The PDK used here is IHP SG13G2 with a modified .lib file: the timing, capacitance and power values were changed, while the .lef, .gds and wire RC files are unchanged. All results below are for the modified .lib, and differ from what the original PDK gives.

--- src/rtl/soc_bus_pkg.sv ---
// Shared types and constants for the CPU-to-slave bus bridge.
`timescale 1ns/1ps
package soc_bus_pkg;

  // Bridge transaction phases
  typedef enum logic [1:0] {
    ST_IDLE   = 2'd0,
    ST_ACCESS = 2'd1,
    ST_RESP   = 2'd2
  } bus_state_e;

  // Exception codes handed back to the CPU for CP0
  localparam logic [4:0] EXC_ADEL = 5'd4;
  localparam logic [4:0] EXC_ADES = 5'd5;
  localparam logic [4:0] EXC_DBE  = 5'd7;

  // Access size encodings on cpu_mask (2'b11 is reserved and behaves as a word)
  localparam logic [1:0] MASK_WORD = 2'b00;
  localparam logic [1:0] MASK_HALF = 2'b01;
  localparam logic [1:0] MASK_BYTE = 2'b10;

  // True when the low address bits do not suit the access size
  function automatic logic is_misaligned(input logic [1:0] mask, input logic [1:0] addr_lo);
    case (mask)
      MASK_HALF: return addr_lo[0];
      MASK_BYTE: return 1'b0;
      default:   return (addr_lo != 2'b00);
    endcase
  endfunction

endpackage

--- src/rtl/soc_addr_decoder.sv ---
// Combinational region decoder: per-slave hit, lowest-index one-hot select, miss flag.
`timescale 1ns/1ps
module soc_addr_decoder
  import soc_bus_pkg::*;
#(
  parameter int                          NUM_SLAVES = 4,
  parameter logic [NUM_SLAVES*32-1:0]    SLAVE_BASE = {32'h4000_0000, 32'h3000_0000,
                                                       32'h2000_0000, 32'h1000_0000},
  parameter logic [NUM_SLAVES*32-1:0]    SLAVE_MASK = {32'hFFFF_0000, 32'hFFFF_0000,
                                                       32'hFFFF_0000, 32'hFFFF_0000}
) (
  input  logic [31:0]           addr,
  output logic [NUM_SLAVES-1:0] sel_onehot,
  output logic                  miss
);

  logic [NUM_SLAVES-1:0] hit;

  // One comparator per region; overlapping regions may hit together
  generate
    for (genvar gi = 0; gi < NUM_SLAVES; gi++) begin : g_hit
      assign hit[gi] = ((addr & SLAVE_MASK[gi*32 +: 32]) == SLAVE_BASE[gi*32 +: 32]);
    end
  endgenerate

  // Isolate the lowest set bit so the lowest-index slave wins on overlap
  assign sel_onehot = hit & (~hit + NUM_SLAVES'(1));
  assign miss       = ~|hit;

endmodule

--- src/rtl/soc_bus_bridge.sv ---
// CPU data port to NUM_SLAVES slave bridge: decode, alignment check, req/ack with timeout.
`timescale 1ns/1ps
module soc_bus_bridge
  import soc_bus_pkg::*;
#(
  parameter int                          NUM_SLAVES = 4,
  parameter logic [NUM_SLAVES*32-1:0]    SLAVE_BASE = {32'h4000_0000, 32'h3000_0000,
                                                       32'h2000_0000, 32'h1000_0000},
  parameter logic [NUM_SLAVES*32-1:0]    SLAVE_MASK = {32'hFFFF_0000, 32'hFFFF_0000,
                                                       32'hFFFF_0000, 32'hFFFF_0000},
  parameter int                          TIMEOUT    = 255
) (
  input  logic                     clk,
  input  logic                     reset,
  input  logic                     cpu_req,
  input  logic                     cpu_we,
  input  logic [31:0]              cpu_addr,
  input  logic [1:0]               cpu_mask,
  input  logic                     cpu_signed_ext,
  input  logic [31:0]              cpu_wdata,
  output logic [31:0]              bus_cpu_rdata,
  output logic                     bus_cpu_ready,
  output logic                     bus_cpu_err,
  output logic [4:0]               bus_cpu_cause,
  output logic [NUM_SLAVES-1:0]    slv_sel,
  output logic                     slv_we,
  output logic [31:0]              slv_addr,
  output logic [1:0]               slv_mask,
  output logic                     slv_signed_ext,
  output logic [31:0]              slv_wdata,
  input  logic [NUM_SLAVES*32-1:0] slv_rdata,
  input  logic [NUM_SLAVES-1:0]    slv_ack
);

  localparam int             CW  = $clog2(TIMEOUT + 1);
  localparam logic [CW-1:0]  TMO = CW'(TIMEOUT);

  bus_state_e            state_q, state_d;
  logic [CW-1:0]         cnt_q, cnt_d;
  logic                  we_q, we_d, sext_q, sext_d;
  logic [31:0]           addr_q, addr_d, wdata_q, wdata_d;
  logic [1:0]            mask_q, mask_d;
  logic [NUM_SLAVES-1:0] sel_q, sel_d;
  logic [31:0]           cap_q, cap_d;
  logic                  err_pend_q, err_pend_d;
  logic [4:0]            cause_pend_q, cause_pend_d;
  logic                  ready_q, ready_d, err_q, err_d;
  logic [31:0]           rdata_q, rdata_d;
  logic [4:0]            cause_q, cause_d;

  logic [NUM_SLAVES-1:0] dec_onehot;
  logic                  dec_miss;
  logic                  ack_hit;
  logic [31:0]           sel_rdata;

  soc_addr_decoder #(
    .NUM_SLAVES (NUM_SLAVES),
    .SLAVE_BASE (SLAVE_BASE),
    .SLAVE_MASK (SLAVE_MASK)
  ) u_dec (
    .addr       (cpu_addr),
    .sel_onehot (dec_onehot),
    .miss       (dec_miss)
  );

  // Only the selected slave's ack counts; pick its read data
  assign ack_hit = |(slv_ack & sel_q);
  always_comb begin
    sel_rdata = '0;
    for (int i = 0; i < NUM_SLAVES; i++) begin
      if (sel_q[i]) sel_rdata = slv_rdata[i*32 +: 32];
    end
  end

  // Next-state and registered-output logic for the transaction FSM
  always_comb begin
    state_d      = state_q;
    cnt_d        = cnt_q;
    we_d         = we_q;
    addr_d       = addr_q;
    mask_d       = mask_q;
    sext_d       = sext_q;
    wdata_d      = wdata_q;
    sel_d        = sel_q;
    cap_d        = cap_q;
    err_pend_d   = err_pend_q;
    cause_pend_d = cause_pend_q;
    ready_d      = 1'b0;
    err_d        = 1'b0;
    cause_d      = 5'd0;
    rdata_d      = 32'd0;
    case (state_q)
      ST_IDLE: begin
        if (cpu_req) begin
          we_d    = cpu_we;
          addr_d  = cpu_addr;
          mask_d  = cpu_mask;
          sext_d  = cpu_signed_ext;
          wdata_d = cpu_wdata;
          cap_d   = 32'd0;
          if (is_misaligned(cpu_mask, cpu_addr[1:0])) begin
            err_pend_d   = 1'b1;
            cause_pend_d = cpu_we ? EXC_ADES : EXC_ADEL;
            state_d      = ST_RESP;
          end else if (dec_miss) begin
            err_pend_d   = 1'b1;
            cause_pend_d = EXC_DBE;
            state_d      = ST_RESP;
          end else begin
            err_pend_d   = 1'b0;
            cause_pend_d = 5'd0;
            sel_d        = dec_onehot;
            cnt_d        = '0;
            state_d      = ST_ACCESS;
          end
        end
      end
      ST_ACCESS: begin
        cnt_d = cnt_q + CW'(1);
        if (ack_hit) begin
          cap_d   = sel_rdata;
          sel_d   = '0;
          state_d = ST_RESP;
        end else if (cnt_q == TMO) begin
          err_pend_d   = 1'b1;
          cause_pend_d = EXC_DBE;
          sel_d        = '0;
          state_d      = ST_RESP;
        end
      end
      ST_RESP: begin
        ready_d = 1'b1;
        err_d   = err_pend_q;
        cause_d = err_pend_q ? cause_pend_q : 5'd0;
        rdata_d = err_pend_q ? 32'd0 : cap_q;
        state_d = ST_IDLE;
      end
      default: state_d = ST_IDLE;
    endcase
  end

  // State, request latches and output registers
  always_ff @(posedge clk or posedge reset) begin
    if (reset) begin
      state_q      <= ST_IDLE;
      cnt_q        <= '0;
      we_q         <= 1'b0;
      addr_q       <= 32'd0;
      mask_q       <= 2'b00;
      sext_q       <= 1'b0;
      wdata_q      <= 32'd0;
      sel_q        <= '0;
      cap_q        <= 32'd0;
      err_pend_q   <= 1'b0;
      cause_pend_q <= 5'd0;
      ready_q      <= 1'b0;
      err_q        <= 1'b0;
      cause_q      <= 5'd0;
      rdata_q      <= 32'd0;
    end else begin
      state_q      <= state_d;
      cnt_q        <= cnt_d;
      we_q         <= we_d;
      addr_q       <= addr_d;
      mask_q       <= mask_d;
      sext_q       <= sext_d;
      wdata_q      <= wdata_d;
      sel_q        <= sel_d;
      cap_q        <= cap_d;
      err_pend_q   <= err_pend_d;
      cause_pend_q <= cause_pend_d;
      ready_q      <= ready_d;
      err_q        <= err_d;
      cause_q      <= cause_d;
      rdata_q      <= rdata_d;
    end
  end

  assign bus_cpu_rdata  = rdata_q;
  assign bus_cpu_ready  = ready_q;
  assign bus_cpu_err    = err_q;
  assign bus_cpu_cause  = cause_q;
  assign slv_sel        = sel_q;
  assign slv_we         = we_q;
  assign slv_addr       = addr_q;
  assign slv_mask       = mask_q;
  assign slv_signed_ext = sext_q;
  assign slv_wdata      = wdata_q;

endmodule

--- config.mk ---
export PLATFORM = ihp-sg13g2
export DESIGN_NAME = soc_bus_bridge
export DESIGN_NICKNAME = d
export VERILOG_FILES = /design/src/rtl/soc_bus_pkg.sv /design/src/rtl/soc_addr_decoder.sv /design/src/rtl/soc_bus_bridge.sv
export SDC_FILE = /design/constraint.sdc
export NUM_CORES = 1
export LEC_CHECK = 0
export ABC_AREA = 1
export BUFFER_PORTS_ARGS = -buffer_cell sg13g2_buf_2
export CORE_ASPECT_RATIO = 1.1
export CORE_MARGIN = 25
export CORE_UTILIZATION = 30
export CTS_CLUSTER_SIZE = 6
export DETAILED_ROUTE_END_ITERATION = 8
export HOLD_SLACK_MARGIN = 0.08
export LIB_FILES = /design/modified/sg13g2_stdcell_typ_1p20V_25C.lib
export SYNTH_ARGS = -nofsm -noshare
export SYNTH_HDL_FRONTEND = slang
export SYNTH_HIERARCHICAL = 1
export SYNTH_SLANG_ARGS = --single-unit
--- constraint.sdc ---
create_clock -name clk -period 2 [get_ports clk]
set_input_delay 0.1 -clock clk [delete_from_list [all_inputs] [get_ports clk]]
set_output_delay 0.1 -clock clk [all_outputs]
set_load 0.02 [all_outputs]
--- ihp-sg13g2_excerpts/config.mk ---
# Some lines of ihp-sg13g2/config.mk
# A value set with ?= is a default, which the design's own settings replace.
export DONT_USE_CELLS += \
sg13g2_lgcp_1 \
sg13g2_sighold \
sg13g2_slgcp_1 \
sg13g2_dfrbp_2
export IO_PLACER_V ?= Metal2
export IO_PLACER_H ?= Metal3
export CORE_MARGIN ?= 17.5
export PLACE_DENSITY ?= 0.65
export MIN_ROUTING_LAYER    ?= Metal2
export MAX_ROUTING_LAYER    ?= Metal5
--- ihp-sg13g2_excerpts/tech.lef ---
# Some lines of ihp-sg13g2/lef/sg13g2_tech.lef
LAYER Metal2
  TYPE ROUTING ;
  DIRECTION VERTICAL ;
  PITCH 0.48 ;
  WIDTH 0.20 ;
END Metal2
LAYER Metal3
  TYPE ROUTING ;
  DIRECTION HORIZONTAL ;
  PITCH 0.42 ;
  WIDTH 0.20 ;
END Metal3
LAYER Metal4
  TYPE ROUTING ;
  DIRECTION VERTICAL ;
  PITCH 0.48 ;
  WIDTH 0.20 ;
END Metal4
LAYER Metal5
  TYPE ROUTING ;
  DIRECTION HORIZONTAL ;
  PITCH 0.42 ;
  WIDTH 0.20 ;
END Metal5
# Some lines of ihp-sg13g2/lef/sg13g2_stdcell.lef
SITE CoreSite
  CLASS CORE ;
  SIZE 0.48 BY 3.78 ;
END CoreSite
--- ihp-sg13g2_excerpts/setRC.tcl ---
# Some lines of ihp-sg13g2/setRC.tcl
# Resistance in kohm and capacitance in pF, per um of wire. Final timing uses extracted values instead.
set_layer_rc -layer Metal2 -resistance 2.53519E-03 -capacitance 1.69121E-04
set_layer_rc -layer Metal3 -resistance 1.54329E-03 -capacitance 1.82832E-04
set_layer_rc -layer Metal4 -resistance 6.31424E-04 -capacitance 1.66454E-04
set_layer_rc -layer Metal5 -resistance 6.84051E-04 -capacitance 8.57431E-05
set_wire_rc -signal -resistance 2.07259E-03 -capacitance 1.73072E-04
set_wire_rc -clock -resistance 2.48603E-03 -capacitance 1.44812E-04
--- ihp-sg13g2_excerpts/modified/cells.lib ---
/* Modified .lib (not the original IHP SG13G2 values) */
/* Excerpt of the modified library that the flow read. It holds, for a selection of cell families,
   the type with the most instances after synthesis of run 1. It also covers part of the worst setup
   path after synthesis of run 1. Delay tables are given for some arcs of that path, cut to the rows
   and columns near its slews and loads. Of an arc's conditions, only those that set its delay on
   the path are kept. The other tables are samples, cut to their first index points. Other cells,
   attributes and tables are omitted. */
/* /design/modified/sg13g2_stdcell_typ_1p20V_25C.lib (modified) */
library (sg13g2_stdcell_typ_1p20V_25C) {
  delay_model : table_lookup;
  capacitive_load_unit (1,pf);
  leakage_power_unit : "1pW";
  time_unit : "1ns";
  voltage_unit : "1V";
  nom_voltage : 1.2;
  power_lut_template (POWER_7x7ds1) {
    variable_1 : input_transition_time;
    variable_2 : total_output_net_capacitance;
  }
  lu_table_template (TIMING_DELAY_7x7ds1) {
    variable_1 : input_net_transition;
    variable_2 : total_output_net_capacitance;
  }
  power_lut_template (passive_POWER_7x1ds1) {
    variable_1 : input_transition_time;
  }
  cell (sg13g2_a21oi_1) {
    area : 9.072;
    cell_leakage_power : 133.938;
    pin (Y) {
      direction : "output";
      function : "!((A1*A2)+B1)";
      max_capacitance : 0.3;
      timing () {
        related_pin : "B1";
        timing_sense : negative_unate;
        timing_type : combinational;
        when : "(A1 * !A2)";
        cell_fall (TIMING_DELAY_7x7ds1) {
          index_1 ("0.0186, 0.0966, 0.174");
          index_2 ("0.001, 0.0234");
          values ( \
            "0.0149149, 0.0498166", \
            "0.0295125, 0.0807504", \
            "0.0372804, 0.103863" \
          );
        }
      }
    }
    pin (A1) {
      direction : "input";
      capacitance : 0.00358656;
      rise_capacitance : 0.00355324;
      fall_capacitance : 0.00361988;
    }
    pin (A2) {
      direction : "input";
      capacitance : 0.00362889;
      rise_capacitance : 0.00368403;
      fall_capacitance : 0.00357376;
    }
    pin (B1) {
      direction : "input";
      capacitance : 0.00342517;
      rise_capacitance : 0.00350907;
      fall_capacitance : 0.00334127;
    }
  }
  cell (sg13g2_and2_1) {
    area : 9.072;
    cell_leakage_power : 123.849;
    pin (X) {
      direction : "output";
      function : "(A*B)";
      max_capacitance : 0.3;
      timing () {
        related_pin : "A";
        timing_sense : positive_unate;
        timing_type : combinational;
        cell_rise (TIMING_DELAY_7x7ds1) {
          index_1 ("0.0186, 0.0966, 0.174");
          index_2 ("0.001, 0.0234, 0.039");
          values ( \
            "0.0563529, 0.11482, 0.151967", \
            "0.0837141, 0.143008, 0.180091", \
            "0.101669, 0.161666, 0.198941" \
          );
        }
      }
    }
    pin (A) {
      direction : "input";
      capacitance : 0.00226288;
      rise_capacitance : 0.00226449;
      fall_capacitance : 0.00226126;
    }
    pin (B) {
      direction : "input";
      capacitance : 0.00225715;
      rise_capacitance : 0.00230465;
      fall_capacitance : 0.00220964;
    }
  }
  cell (sg13g2_buf_1) {
    area : 7.2576;
    cell_leakage_power : 156.65;
    pin (X) {
      direction : "output";
      function : "A";
      max_capacitance : 0.3;
    }
    pin (A) {
      direction : "input";
      capacitance : 0.00212759;
      rise_capacitance : 0.00215517;
      fall_capacitance : 0.00210001;
    }
  }
  cell (sg13g2_buf_8) {
    area : 23.5872;
    pin (X) {
      direction : "output";
      function : "A";
      max_capacitance : 2.4;
      timing () {
        related_pin : "A";
        timing_sense : positive_unate;
        timing_type : combinational;
        cell_rise (TIMING_DELAY_7x7ds1) {
          index_1 ("0.0966, 0.174");
          index_2 ("0.001, 0.1872");
          values ( \
            "0.0730692, 0.130802", \
            "0.0922553, 0.15152" \
          );
        }
      }
    }
    pin (A) {
      direction : "input";
      capacitance : 0.00805183;
      rise_capacitance : 0.00818632;
      fall_capacitance : 0.00791736;
    }
  }
  cell (sg13g2_dfrbpq_1) {
    area : 48.9888;
    cell_leakage_power : 449.254;
    pin (Q) {
      direction : "output";
      function : "IQ";
      max_capacitance : 0.3;
      timing () {
        related_pin : "CLK";
        timing_sense : non_unate;
        timing_type : rising_edge;
        cell_rise (TIMING_DELAY_7x7ds1) {
          index_1 ("0.0186, 0.0966");
          index_2 ("0.0234, 0.039");
          values ( \
            "0.252574, 0.301954", \
            "0.29606, 0.345573" \
          );
        }
      }
    }
    pin (CLK) {
      direction : "input";
      capacitance : 0.00243732;
      rise_capacitance : 0.00261303;
      fall_capacitance : 0.00223232;
      internal_power () {
        rise_power (passive_POWER_7x1ds1) {
          index_1 ("0.0186, 0.0966");
          values ( \
            "0.0149132, 0.0143917" \
          );
        }
      }
    }
    pin (D) {
      direction : "input";
      capacitance : 0.00124927;
      rise_capacitance : 0.00124039;
      fall_capacitance : 0.00125815;
    }
    pin (RESET_B) {
      direction : "input";
      capacitance : 0.00447626;
      rise_capacitance : 0.004485;
      fall_capacitance : 0.00446897;
    }
    ff (IQ,IQN) {
      clear : "RESET_B'";
      clocked_on : "CLK";
      next_state : "D";
    }
  }
  cell (sg13g2_inv_1) {
    area : 5.4432;
    cell_leakage_power : 51.6626;
    pin (Y) {
      direction : "output";
      function : "!(A)";
      max_capacitance : 0.3;
      timing () {
        related_pin : "A";
        timing_sense : negative_unate;
        timing_type : combinational;
        cell_rise (TIMING_DELAY_7x7ds1) {
          index_1 ("0.0186, 0.0966, 0.174");
          index_2 ("0.001, 0.0234");
          values ( \
            "0.0146009, 0.0602768", \
            "0.0282817, 0.0904391", \
            "0.0351161, 0.114331" \
          );
        }
      }
    }
    pin (A) {
      direction : "input";
      capacitance : 0.00309685;
      rise_capacitance : 0.00315274;
      fall_capacitance : 0.00304097;
    }
  }
  cell (sg13g2_inv_2) {
    area : 7.2576;
    pin (Y) {
      direction : "output";
      function : "!(A)";
      max_capacitance : 0.6;
      timing () {
        related_pin : "A";
        timing_sense : negative_unate;
        timing_type : combinational;
        cell_fall (TIMING_DELAY_7x7ds1) {
          index_1 ("0.0186, 0.0966, 0.174");
          index_2 ("0.001, 0.0468");
          values ( \
            "0.012285, 0.0508835", \
            "0.0242949, 0.0832468", \
            "0.0305032, 0.107345" \
          );
        }
      }
    }
    pin (A) {
      direction : "input";
      capacitance : 0.00612887;
      rise_capacitance : 0.00623851;
      fall_capacitance : 0.00601922;
    }
  }
  cell (sg13g2_mux2_1) {
    area : 18.144;
    cell_leakage_power : 172.437;
    pin (X) {
      direction : "output";
      function : "(!S*A0)+(S*A1)";
      max_capacitance : 0.3;
      timing () {
        related_pin : "A0";
        timing_sense : positive_unate;
        timing_type : combinational;
        cell_rise (TIMING_DELAY_7x7ds1) {
          index_1 ("0.0186, 0.0966, 0.174");
          index_2 ("0.001, 0.0234, 0.039");
          values ( \
            "0.0521009, 0.0986729, 0.127947", \
            "0.0755211, 0.122313, 0.15165", \
            "0.0914583, 0.138839, 0.16827" \
          );
        }
      }
      internal_power () {
        related_pin : "S";
        rise_power (POWER_7x7ds1) {
          index_1 ("0.0186, 0.0966, 0.174");
          index_2 ("0.001, 0.0234, 0.039");
          values ( \
            "0.0130705, 0.0136186, 0.0136582", \
            "0.012939, 0.0134593, 0.0135434", \
            "0.0128941, 0.0133124, 0.0134011" \
          );
        }
      }
    }
    pin (A0) {
      direction : "input";
      capacitance : 0.00264152;
      rise_capacitance : 0.00268186;
      fall_capacitance : 0.00260118;
    }
    pin (A1) {
      direction : "input";
      capacitance : 0.00274038;
      rise_capacitance : 0.00278056;
      fall_capacitance : 0.0027002;
    }
    pin (S) {
      direction : "input";
      capacitance : 0.00479779;
      rise_capacitance : 0.00484176;
      fall_capacitance : 0.00475383;
    }
  }
  cell (sg13g2_nand2_1) {
    area : 7.2576;
    cell_leakage_power : 56.8719;
    pin (Y) {
      direction : "output";
      function : "!(A*B)";
      max_capacitance : 0.3;
    }
    pin (A) {
      direction : "input";
      capacitance : 0.00251076;
      rise_capacitance : 0.00254705;
      fall_capacitance : 0.00247447;
    }
    pin (B) {
      direction : "input";
      capacitance : 0.00259096;
      rise_capacitance : 0.00269355;
      fall_capacitance : 0.00248837;
    }
  }
  cell (sg13g2_nand2_2) {
    area : 10.8864;
    pin (Y) {
      direction : "output";
      function : "!(A*B)";
      max_capacitance : 0.6;
      timing () {
        related_pin : "A";
        timing_sense : negative_unate;
        timing_type : combinational;
        cell_rise (TIMING_DELAY_7x7ds1) {
          index_1 ("0.0186, 0.0966, 0.174");
          index_2 ("0.001, 0.0468");
          values ( \
            "0.0233071, 0.0988301", \
            "0.044428, 0.147461", \
            "0.0546331, 0.185778" \
          );
        }
      }
    }
    pin (A) {
      direction : "input";
      capacitance : 0.00486471;
      rise_capacitance : 0.00494527;
      fall_capacitance : 0.00478416;
    }
    pin (B) {
      direction : "input";
      capacitance : 0.00497042;
      rise_capacitance : 0.00517851;
      fall_capacitance : 0.00476234;
    }
  }
  cell (sg13g2_nor2_1) {
    area : 7.2576;
    cell_leakage_power : 57.2172;
    pin (Y) {
      direction : "output";
      function : "!(A+B)";
      max_capacitance : 0.3;
      internal_power () {
        related_pin : "B";
        rise_power (POWER_7x7ds1) {
          index_1 ("0.0186, 0.0966");
          index_2 ("0.001, 0.0234, 0.039");
          values ( \
            "0.00191086, 0.00226826, 0.00227041", \
            "0.0018395, 0.00205158, 0.00208197" \
          );
        }
      }
    }
    pin (A) {
      direction : "input";
      capacitance : 0.00319271;
      rise_capacitance : 0.00316279;
      fall_capacitance : 0.00322264;
    }
    pin (B) {
      direction : "input";
      capacitance : 0.00306501;
      rise_capacitance : 0.00314241;
      fall_capacitance : 0.00298761;
    }
  }
  cell (sg13g2_nor2_2) {
    area : 10.8864;
    pin (Y) {
      direction : "output";
      function : "!(A+B)";
      max_capacitance : 0.3;
      timing () {
        related_pin : "B";
        timing_sense : negative_unate;
        timing_type : combinational;
        cell_rise (TIMING_DELAY_7x7ds1) {
          index_1 ("0.0186, 0.0966");
          index_2 ("0.001, 0.0234");
          values ( \
            "0.0226745, 0.0725016", \
            "0.037657, 0.0972667" \
          );
        }
      }
    }
    pin (A) {
      direction : "input";
      capacitance : 0.00609349;
      rise_capacitance : 0.00604548;
      fall_capacitance : 0.00614149;
    }
    pin (B) {
      direction : "input";
      capacitance : 0.00588454;
      rise_capacitance : 0.00603868;
      fall_capacitance : 0.00573039;
    }
  }
  cell (sg13g2_o21ai_1) {
    area : 9.072;
    cell_leakage_power : 140.57;
    pin (Y) {
      direction : "output";
      function : "!((A1+A2)*B1)";
      max_capacitance : 0.3;
      timing () {
        related_pin : "A1";
        timing_sense : negative_unate;
        timing_type : combinational;
        cell_rise (TIMING_DELAY_7x7ds1) {
          index_1 ("0.0186, 0.0966, 0.174");
          index_2 ("0.001, 0.0234, 0.039");
          values ( \
            "0.0594889, 0.199028, 0.294576", \
            "0.08486, 0.227868, 0.323668", \
            "0.101357, 0.252551, 0.348701" \
          );
        }
      }
    }
    pin (A1) {
      direction : "input";
      capacitance : 0.00296696;
      rise_capacitance : 0.00304848;
      fall_capacitance : 0.00288545;
    }
    pin (A2) {
      direction : "input";
      capacitance : 0.00293973;
      rise_capacitance : 0.00310424;
      fall_capacitance : 0.00277522;
    }
    pin (B1) {
      direction : "input";
      capacitance : 0.00282447;
      rise_capacitance : 0.00290367;
      fall_capacitance : 0.00274528;
    }
  }
  cell (sg13g2_tielo) {
    area : 7.2576;
    cell_leakage_power : 60.7404;
    pin (L_LO) {
      direction : "output";
      function : "0";
    }
  }
  cell (sg13g2_xnor2_1) {
    area : 14.5152;
    cell_leakage_power : 257.092;
    pin (Y) {
      direction : "output";
      function : "!(A^B)";
      max_capacitance : 0.3;
      timing () {
        related_pin : "A";
        timing_sense : non_unate;
        timing_type : combinational;
        cell_rise (TIMING_DELAY_7x7ds1) {
          index_1 ("0.0186, 0.0966, 0.174");
          index_2 ("0.001, 0.0234");
          values ( \
            "0.0386212, 0.132355", \
            "0.0581758, 0.155194", \
            "0.0703235, 0.174921" \
          );
        }
      }
    }
    pin (A) {
      direction : "input";
      capacitance : 0.00579044;
      rise_capacitance : 0.00582463;
      fall_capacitance : 0.00575626;
    }
    pin (B) {
      direction : "input";
      capacitance : 0.00524096;
      rise_capacitance : 0.0052629;
      fall_capacitance : 0.00521902;
    }
  }
}
(results with the modified .lib)
# ---- Cells and area after synthesis of run 1, for the excerpt's cell types
# lib_cell n total_area_um2
set synth_cells_by_type {}
lappend synth_cells_by_type {dfrbpq_1 154 7544.3}
lappend synth_cells_by_type {nor2_1 99 718.5}
lappend synth_cells_by_type {mux2_1 67 1215.6}
lappend synth_cells_by_type {inv_1 67 364.7}
lappend synth_cells_by_type {a21oi_1 44 399.2}
lappend synth_cells_by_type {nand2_1 36 261.3}
lappend synth_cells_by_type {o21ai_1 33 299.4}
lappend synth_cells_by_type {buf_1 25 181.4}
lappend synth_cells_by_type {nor2_2 10 108.9}
lappend synth_cells_by_type {nand2_2 8 87.1}
lappend synth_cells_by_type {buf_8 6 141.5}
lappend synth_cells_by_type {inv_2 6 43.5}
lappend synth_cells_by_type {and2_1 4 36.3}
lappend synth_cells_by_type {xnor2_1 1 14.5}
lappend synth_cells_by_type {tielo 1 7.3}
lappend synth_cells_by_type {{other types (12)} 145 1462.7}
lappend synth_cells_by_type {total 706 12886.1}

# ---- Slew, load and delay along the worst setup path after synthesis of run 1
# No wires, ideal clock.
dict set report synth_launch {
  path_kind {reg-to-reg}
  launch_clk_at_ns 0.0000
}
# lib_cell pins edges input_slew_ns load_cap_pF cell_delay_ns out_arrival_ns
set synth_path_arcs {}
lappend synth_path_arcs {dfrbpq_1 {CLK -> Q} {rise -> rise} 0.0000 0.0282 0.2574 0.2574}
lappend synth_path_arcs {buf_8 {A -> X} {rise -> rise} 0.1394 0.0206 0.0898 0.3472}
lappend synth_path_arcs {inv_1 {A -> Y} {rise -> fall} 0.0230 0.0153 0.0392 0.3864}
lappend synth_path_arcs {nor2b_1 {A -> Y} {fall -> rise} 0.0372 0.0060 0.0518 0.4382}
lappend synth_path_arcs {nor3_2 {A -> Y} {rise -> fall} 0.0517 0.0048 0.0323 0.4705}
lappend synth_path_arcs {nand2_2 {A -> Y} {fall -> rise} 0.0216 0.0162 0.0496 0.5201}
lappend synth_path_arcs {inv_2 {A -> Y} {rise -> fall} 0.0586 0.0123 0.0305 0.5507}
lappend synth_path_arcs {nor2_2 {B -> Y} {fall -> rise} 0.0224 0.0161 0.0573 0.6080}
lappend synth_path_arcs {inv_4 {A -> Y} {rise -> fall} 0.0616 0.0224 0.0295 0.6375}
lappend synth_path_arcs {buf_4 {A -> X} {fall -> fall} 0.0215 0.0318 0.0665 0.7040}
lappend synth_path_arcs {nor3_1 {B -> Y} {fall -> rise} 0.0303 0.0035 0.0711 0.7751}
lappend synth_path_arcs {a21oi_1 {B1 -> Y} {rise -> fall} 0.0618 0.0030 0.0270 0.8021}
lappend synth_path_arcs {inv_1 {A -> Y} {fall -> rise} 0.0285 0.0012 0.0168 0.8190}
dict set report synth_path_end {
  arrival_ns 0.8190
  required_ns 1.8715
  setup_slack_ns 1.0525
}

(results with the modified .lib)
==> results of run 1 <==
## cell type report
class                   instances  area share, %
repair buffers                492          26.69
clock buffers                  55          8.172
flip-flops and latches        154          39.55
inverters                      74          2.207
tie cells                       2        0.07610
multi-input cells             433          23.30
## layout by cell type, fill, tap and decap left out, drive strengths merged
cell         instances
xnor2                1
dlygate4sd3        105
nor2               109
a21oi               45
o21ai               33
tielo                2
nor3                44
mux2                67
buf                442
inv                 74
nor2b               41
dfrbpq             154
nand2               44
nand3                1
nor4                 2
a221oi               1
a22oi               41
and2                 4
## per-stage QoR
stage | util (%) | std cells | cell area, um2
final | 44.98 | 1210 | 19070
after global routing | 44.98 | 1210 | 19070
after CTS | 44.90 | 1208 | 19040
after detailed placement | 37.26 | 1050 | 15800
after global placement | 37.26 | 1050 | 15800
after floorplan | - | 707 | 12900
## where the power goes
part           total [uW]  internal [uW]  switching [uW]
Sequential           7400           7110             293
Combinational        3330           1480            1840
Clock                3210           2200            1010
## kinds of logic (layout without fill, tap and decap cells)
group | after synthesis | after routing
and+or+nand+nor | 245 | 245
xor gates and xnor gates | 1 | 1
DFF | 154 | 154
buffers and inverters | 118 | 621
muxes | 67 | 67
other | 1 | 2
AOI/OAI and AO/OA | 120 | 120
## layer usage
| metal | part of all wire [%] | vias up | global-route usage (%) | wire length, um |
|---|---|---|---|---|
| Metal1 | - | 3464 | - | - |
| Metal2 | 61 | 3163 | 22.48 | 24160 |
| Metal3 | 35 | 167 | 9.809 | 14030 |
| Metal4 | 3.7 | 2 | 0.1744 | 1449 |
| Metal5 | 0.0076 | - | 0 | 3 |
## worst max-delay path: stages, from the launching register on
cell and delay [ns]:
dfrbpq_1 0.29, inv_1 0.09, nor2b_1 0.10, nor3_2 0.05, nand2_2 0.06, inv_2 0.04, nor2_2 0.07, inv_4 0.04
buf_1 0.09, buf_1 0.13, nor3_1 0.08, dlygate4sd3_1 0.30, a21oi_1 0.02, inv_1 0.02
## flip-flops by register name, indices dropped and copies added, names as in the netlist
name            count
slv_signed_ext      1
bus_cpu_cause       3
state_q             2
cap_q              32
slv_mask            2
cause_pend_q        3
bus_cpu_ready       1
slv_wdata          32
slv_addr           32
bus_cpu_rdata      32
slv_we              1
bus_cpu_err         1
cnt_q               8
slv_sel             4
## path summary, 6_finish.rpt
kind                               start                to  slack (ns)  cells past startpoint
min                        slv_rdata[65]          cap_q[1]        0.11                      7
max in group asynchronous          reset         cap_q[25]        1.05                      7
max                           slv_sel[3]          cap_q[4]        0.51                     13
min in group asynchronous          reset     slv_wdata[11]        0.37                      3
max reg2reg                   slv_sel[3]          cap_q[4]        0.51                     13
min reg2reg                     cap_q[0]  bus_cpu_rdata[0]        0.28                      1
## repair_timing
| item | CTS | global route |
|---|---|---|
| hold buffers | 103 | 2 |
| setup buffers | 0 | 0 |
| endpoints found under the hold margin | 104 | 1 |
==> results.yml, run 1 <==
drt:
  drc: 0
  wire_per_inst_um: 32.76
  viasPerCell: 5.617
  ant_nets: 0
  drtIter0Drc: 514
  totalWireLength_mm: 39.64
  via_count: 6796
  dr.pass1.iters: 5
logic_synthesis:
  synth_area_leader_cell: "dfrbpq_1"
  syn_inst: 706
  seq_area_frac_synth_pct: 58.55
  synth_area_leaders: "dfrbpq_1 (59%), mux2_1 (9.4%), nor2_1 (5.6%)"
  yosysTopAreaCellShare_pct: 58.55
  synth_compound_area_share_pct: 9.098
  synthMuxAreaShare_pct: 9.434
  synthSimpleGateAreaFrac_pct: 15.83
  ys_types: 27
  synth_seq_cells: 154
  synthXorXnorAreaFrac_pct: 0.1126
  yosys_warnings: 4
  synthFlopType: "dfrbpq_1"
  yosysMostFrequentCell: "dfrbpq_1"
  ys_top_cells_by_count: "dfrbpq_1 (154), nor2_1 (99), inv_1 (67), mux2_1 (67), a21oi_1 (44)"
  synth_comb_area_leader: "simple AND/OR/NAND/NOR gates"
  synth_area_um2: 12890
  syn_avg_cell_area_um2: 18.25
die:
  tap_cells: 0
  start_util_pct: 30.39
  die-area_um2: 66210
  die_w_um: 247.6
  core-area_um2: 42400
  rows: 57
  ios: 314
  fp.dieH_um: 267.4
setup_path:
  arrival_ns: 1.64
  required_ns: 2.15
  worst-setup-path-type: "flip-flop to flip-flop"
  cp_max_fo: 8
  cp-start-kind: "flip-flop"
  cp-end-kind: "flip-flop"
global_route:
  grt_max_degree: 17
  grt_pass1_wl_mm: 56.92
  grt_pass1_vias: 7016
  grt_overflow_total: 0
  grt_usage_pct: 7.776
  antenna_found_initial: 0
sta:
  drv_fanout: 1
  setup_slack_ns: 0.5106
  fin_crit_ns: 1.489
  slew_headroom_pct: 89.06
  drv_slew: 0
  fmaxAchievable_mhz: 671.4
  finalSetupViolCount: 0
  setup_tns_ns: 0
  grt_setup_unrepaired: "no"
  worst_pin_slew_ns: 0.2743
  finalHoldViolCount: 0
  clock_skew_ns: 0.01617
  fin_crit_sh_pct: 74.47
  whs_ns: 0.1060
power_and_ir_drop:
  leakage_uw: 1.725
  peakVddDrop_mv: 13.15
  power_uw: 13940
  cellPowerDensity_nw_per_um2: 730.8
cts:
  cts_made_buffers: 49
  clk_pin_slew_worst_paths_ns: 0.02
  cts_tree: "done"
  cts_sinks: 154
  cts_root_buffer: "buf_8"
  clk_latency_ns: 0.28
  h-tree-depth: 5
  cts_resized: 0
  clk_path_buf_depth: 3
cells_and_area:
  syn2layout_area_growth_pct: 47.99
  seqCellArea_um2: 7544
  final_nets: 1409
  n_antenna_cell: 0
  drive_gt1_share_pct: 32.89
  fill_cells: 2475
  multiInputGateArea_um2: 4443
flow_run:
  cap_violations: 0
placed_design:
  portBuffers: 311
  pre_cts_ws_ns: 0.7186
  place_hpwl_mm: 31.22
  place.gp.congestion: 0.5268
status:
  violations: "max-fanout violations"
  outcome: "finished, violations left"
min_path:
  hp-class: "primary input to flip-flop"
Note: power is estimated with default switching activity, not from simulation.
==> run 2, diff against run 1 <==
- clock period: 2 -> 1.4 ns (I/O delays scaled with it)
(results with the modified .lib)
==> results.yml, run 2 (synthesis results as in run 1) <==
status:
  outcome: "finished, violations left"
  violations: "max-fanout violations"
drt:
  wire_per_inst_um: 32.07
  drtIter0Drc: 383
  via_count: 6829
  dr.pass1.iters: 4
  ant_nets: 0
  viasPerCell: 5.561
  totalWireLength_mm: 39.39
  drc: 0
placed_design:
  place.gp.congestion: 0.5299
  portBuffers: 311
  place_hpwl_mm: 30.92
  place_area_um2: 15930
  dp_cells: 1060
cells_and_area:
  stdcell_count: 1228
  fill_cells: 2455
  syn2layout_area_growth_pct: 50.13
  final_nets: 1427
  final_common_cell: "buf_2"
  drive_gt1_share_pct: 33.71
  multiInputGateArea_um2: 4451
  design_area_um2: 19350
  n_antenna_cell: 0
  seqCellArea_um2: 7546
  final_cell_mix: "buf_2 (328), dfrbpq_1 (153), dlygate4sd3_1 (113)"
sta:
  worst_pin_slew_ns: 0.2819
  fmaxAchievable_mhz: 776.5
  finalHoldViolCount: 0
  drv_slew: 0
  fin_crit_ns: 1.288
  setup_tns_ns: 0
  clock_skew_ns: 0.01720
  drv_fanout: 1
  fin_crit_sh_pct: 91.99
  grt_setup_unrepaired: "no"
  slew_headroom_pct: 88.76
  finalSetupViolCount: 0
cts:
  clk_pin_slew_worst_paths_ns: 0.02
  h-tree-depth: 5
  cts_tree: "done"
  clk_latency_ns: 0.28
  cts_sinks: 154
  cts_root_buffer: "buf_8"
  cts_made_buffers: 49
  clk_path_buf_depth: 3
setup_path:
  worst-setup-path-type: "flip-flop to flip-flop"
  crit_path_start: "state_q[0]"
  r2r_start: "state_q[0]"
  cp-start-kind: "flip-flop"
  cp-end-kind: "flip-flop"
  arrival_ns: 1.41
  r2r_slack_ns: 0.11
  required_ns: 1.53
  cp_max_fo: 8
  crit_end: "cap_q[24]"
  worst_r2r_path_depth: 11
  rr_endpoint: "cap_q[24]"
die:
  core-area_um2: 42400
  ios: 314
  die-area_um2: 66210
  rows: 57
  tap_cells: 0
  start_util_pct: 30.39
  fp.dieH_um: 267.4
  die_w_um: 247.6
power_and_ir_drop:
  peakVddDrop_mv: 23.46
  cellPowerDensity_nw_per_um2: 1033
  leakage_uw: 1.718
global_route:
  grt_max_degree: 17
  grt_usage_pct: 7.701
  grt_pass1_wl_mm: 56.48
  grt_overflow_total: 0
  grt_pass1_vias: 7079
  antenna_found_initial: 0
flow_run:
  cap_violations: 0
min_path:
  hp-class: "primary input to flip-flop"
## run 2: changes by cell type in the layout (fill, tap and decap cells not counted), moves of 2 or more
| cell | delta |
|---|---|
| buf_4 | +2 |
| buf_1 | -3 |
| buf_8 | +2 |
| dlygate4sd3_1 | +8 |
| buf_2 | +9 |
## run 2: worst min-delay path by stage
stage                  startpoint      endpoint  slack [ns]  cells past startpoint
floorplan                 cpu_req    state_q[1]        0.17                      2
global placement     cpu_addr[11]  slv_addr[11]        0.22                      2
detailed placement   cpu_wdata[3]  slv_wdata[3]        0.22                      2
CTS                  slv_rdata[1]      cap_q[1]        0.08                      7
global route        slv_rdata[71]      cap_q[7]        0.11                      7
finish              slv_rdata[75]     cap_q[11]        0.10                      7
## run 2: power breakdown
group,total [uW],switching (uW),internal [uW]
clock network,4590,1440,3140
registers,10600,428,10200
logic,4810,2630,2190
total,20000,4490,15500
## run 2: area by class of cell
type	count	area share [%]
inverter	74	2.176
clock buffer	55	8.055
multi-input combinational	433	23.00
timing repair buffer	510	27.69
tie	2	0.07502
sequential	154	39.00
## run 2: metal layers
layer / global-route usage [%] / up-vias / wire length, um
Metal1: - / 3502 / -
Metal2: 21.51 / 3132 / 23670
Metal3: 9.937 / 191 / 14050
Metal4: 0.6459 / 4 / 1657
Metal5: 0 / - / 8
## run 2: through the flow
| step | utilization, % | total power, uW | worst slack (ns) | hold WS, ns |
|---|---|---|---|---|
| final | 45.63 | 19990 | 0.1121 | 0.1008 |
| after global routing | 45.63 | 20770 | 0.01075 | 0.1077 |
| after CTS | 45.60 | 20040 | 0.007075 | 0.08316 |
| after detailed placement | 37.57 | 15240 | 0.2154 | 0.2218 |
| after global placement | 37.57 | 15190 | 0.2670 | 0.2210 |
| after floorplan | - | 13430 | 0.2341 | 0.1694 |
## run 2: what timing repair did
action,CTS,global route
setup endpoints to repair,0,2
hold buffers,113,0
hold endpoints to repair,102,0
setup buffers,0,0
resized for setup,0,6
## run 2: worst max-delay path, cell delays in order, from the launching register on
cell and delay (ns):
dfrbpq_1 0.25, nand2_2 0.13, nor3_2 0.08, nand2_2 0.09, inv_2 0.04, nor2_2 0.03
inv_4 0.04, buf_2 0.10, nor3_1 0.04, a21oi_1 0.04, inv_1 0.02, dlygate4sd3_1 0.28
==> run 3, diff against run 2 <==
- ABC_AREA: 1 -> unset
(results with the modified .lib)
==> results.yml, run 3 <==
sta:
  fin_crit_sh_pct: 98.17
  drv_fanout: 1
  finalSetupViolCount: 0
  clock_skew_ns: 0.01324
  drv_slew: 0
  grt_setup_unrepaired: "yes"
  worst_pin_slew_ns: 0.3963
  slew_headroom_pct: 84.20
  fmaxAchievable_mhz: 727.6
  setup_slack_ns: 0.02565
  finalHoldViolCount: 0
  setup_tns_ns: 0
  fin_crit_ns: 1.374
cts:
  cts_sinks: 154
  cts_root_buffer: "buf_8"
  clk_pin_slew_worst_paths_ns: 0.02
  cts_made_buffers: 49
  h-tree-depth: 5
  clk_latency_ns: 0.27
  cts_tree: "done"
  clk_path_buf_depth: 3
min_path:
  hold_depth: 5
  min_to: "cap_q[26]"
  hp-start: "slv_rdata[58]"
  hp-class: "primary input to flip-flop"
drt:
  viasPerCell: 5.655
  ant_nets: 0
  dr.pass1.iters: 4
  via_count: 6554
  drtIter0Drc: 358
  wire_per_inst_um: 33.60
  totalWireLength_mm: 38.94
  drc: 0
setup_path:
  worst-setup-path-type: "primary input to flip-flop"
  path_cells: "dlygate4sd3_1 -> buf_2 -> nor4_2 -> nand4_1 -> buf_1 -> nand2b_2 -> or2_1 -> a221oi_1 -> buf_2 -> buf_1 -> nand2_1 -> o21ai_1"
  rr_endpoint: "cap_q[28]"
  critPathBufInv: 5
  cp_slowest_cell: "dlygate4sd3_1"
  required_ns: 1.52
  r2r_start: "slv_sel[1]"
  cp-start-kind: "primary input"
  worst_r2r_path_depth: 8
  cp_max_fo: 6
  arrival_ns: 1.50
  cp-end-kind: "flip-flop"
  cp_num_cells: 12
  cp_top_family: "simple AND/OR/NAND/NOR gates"
  crit_path_start: "cpu_addr[22]"
  max_stage_delay_ns: 0.28
  r2r_slack_ns: 0.10
logic_synthesis:
  yosysMostFrequentCell: "dfrbpq_1"
  synth_seq_cells: 154
  synth_area_leaders: "dfrbpq_1 (61%), mux2_1 (11%), a221oi_1 (3.9%)"
  ys_types: 30
  synth_area_um2: 12410
  syn_avg_cell_area_um2: 20.62
  syn_inst: 602
  seq_area_frac_synth_pct: 60.79
  yosys_warnings: 4
  ys_top_cells_by_count: "dfrbpq_1 (154), mux2_1 (72), nand2_1 (43)"
  yosysTopAreaCellShare_pct: 60.79
  synthFlopType: "dfrbpq_1"
  synth_area_leader_cell: "dfrbpq_1"
cells_and_area:
  final_common_cell: "buf_2"
  seqCellArea_um2: 7544
  fill_cells: 2265
  n_antenna_cell: 0
  syn2layout_area_growth_pct: 56.54
  final_nets: 1358
  final_cell_mix: "buf_2 (329), dfrbpq_1 (154), dlygate4sd3_1 (139)"
  drive_gt1_share_pct: 34.17
  multiInputGateArea_um2: 4286
die:
  rows: 56
  die-area_um2: 64230
  fp.dieH_um: 263.3
  die_w_um: 243.9
  ios: 314
  tap_cells: 0
  start_util_pct: 30.31
  core-area_um2: 40950
global_route:
  grt_pass1_wl_mm: 54.63
  grt_overflow_total: 0
  antenna_found_initial: 0
  grt_pass1_vias: 6827
  grt_usage_pct: 7.786
  grt_max_degree: 17
power_and_ir_drop:
  peakVddDrop_mv: 12.97
  cellPowerDensity_nw_per_um2: 741.0
  leakage_uw: 1.649
placed_design:
  place.gp.congestion: 0.6031
  pre_cts_ws_ns: 0.02380
  portBuffers: 311
  place_hpwl_mm: 28.47
status:
  outcome: "finished, violations left"
  violations: "max-fanout violations"
flow_run:
  cap_violations: 0
==> run 3: area by class of cell <==
| class | count | share of cell area [%] |
|---|---|---|
| inverters | 14 | 0.4109 |
| clock buffers | 55 | 8.023 |
| flip-flops and latches | 154 | 38.83 |
| multi-input cells | 385 | 22.06 |
| tie cells | 2 | 0.07472 |
| repair buffers | 549 | 30.60 |
==> run 3: layer usage <==
layer	vias to the layer above	wire length, um	GRT usage (%)
Metal1	3367	-	-
Metal2	3014	19240	18.77
Metal3	173	18290	12.75
Metal4	0	1411	0.2156
Metal5	-	0	0
==> run 3: cell families after synthesis <==
kind of cell	share of synthesized area, %
multiplexers	10.53
XOR/XNOR	0.2339
buffers and inverters	4.664
AND/OR/NAND/NOR	12.72
AO/OA/AOI/OAI	11.01
other	0.05848
flip-flops	60.79
==> run 3: how the worst max path moves through the flow <==
| stage | endpoint | slack [ns] |
|---|---|---|
| 2_1_floorplan | bus_cpu_cause[0] | 0.23 |
| 3_3_place_gp | slv_sel[1] | 0.06 |
| 3_5_place_dp | slv_sel[2] | 0.02 |
| 4_1_cts | slv_sel[2] | 0.007 |
| 5_1_grt | slv_sel[2] | -0.01 |
| 6_report | slv_sel[0] | 0.03 |
==> run 3: through the flow <==
stage / power, uW / cell area, um2 / utilization [%] / hold WS [ns] / std cells
floorplan: 9130 / 12420 / - / 0.1649 / 603
global placement: 9666 / 15560 / 37.99 / 0.2214 / 961
detailed placement: 9670 / 15560 / 37.99 / 0.2221 / 961
CTS: 14420 / 19390 / 47.34 / 0.08154 / 1155
global route: 14730 / 19430 / 47.44 / 0.09888 / 1159
finish: 14400 / 19430 / 47.44 / 0.08625 / 1159
==> run 3: worst register-to-register path, delay by kind of cell, from the launching register on <==
kind                   cells  stage delay [ns]
AO/OA/AOI/OAI              3             0.17
AND/OR/NAND/NOR            1             0.13
flip-flops                 1             0.21
buffers and inverters      4             0.64
==> run 3: where the power goes <==
| part | switching, uW | total (uW) | internal [uW] |
|---|---|---|---|
| Sequential | 102 | 8570 | 8460 |
| Clock | 1390 | 4530 | 3140 |
| Combinational | 578 | 1290 | 716 |
| Total | 2070 | 14400 | 12300 |
==> run 3: timing repair <==
| action | 4_1_cts | 5_1_grt |
|---|---|---|
| endpoints found under the setup margin | 0 | 21 |
| resized for setup | 0 | 4 |
| hold endpoints to repair | 108 | 0 |
| setup buffers | 0 | 4 |
| hold buffers | 139 | 0 |
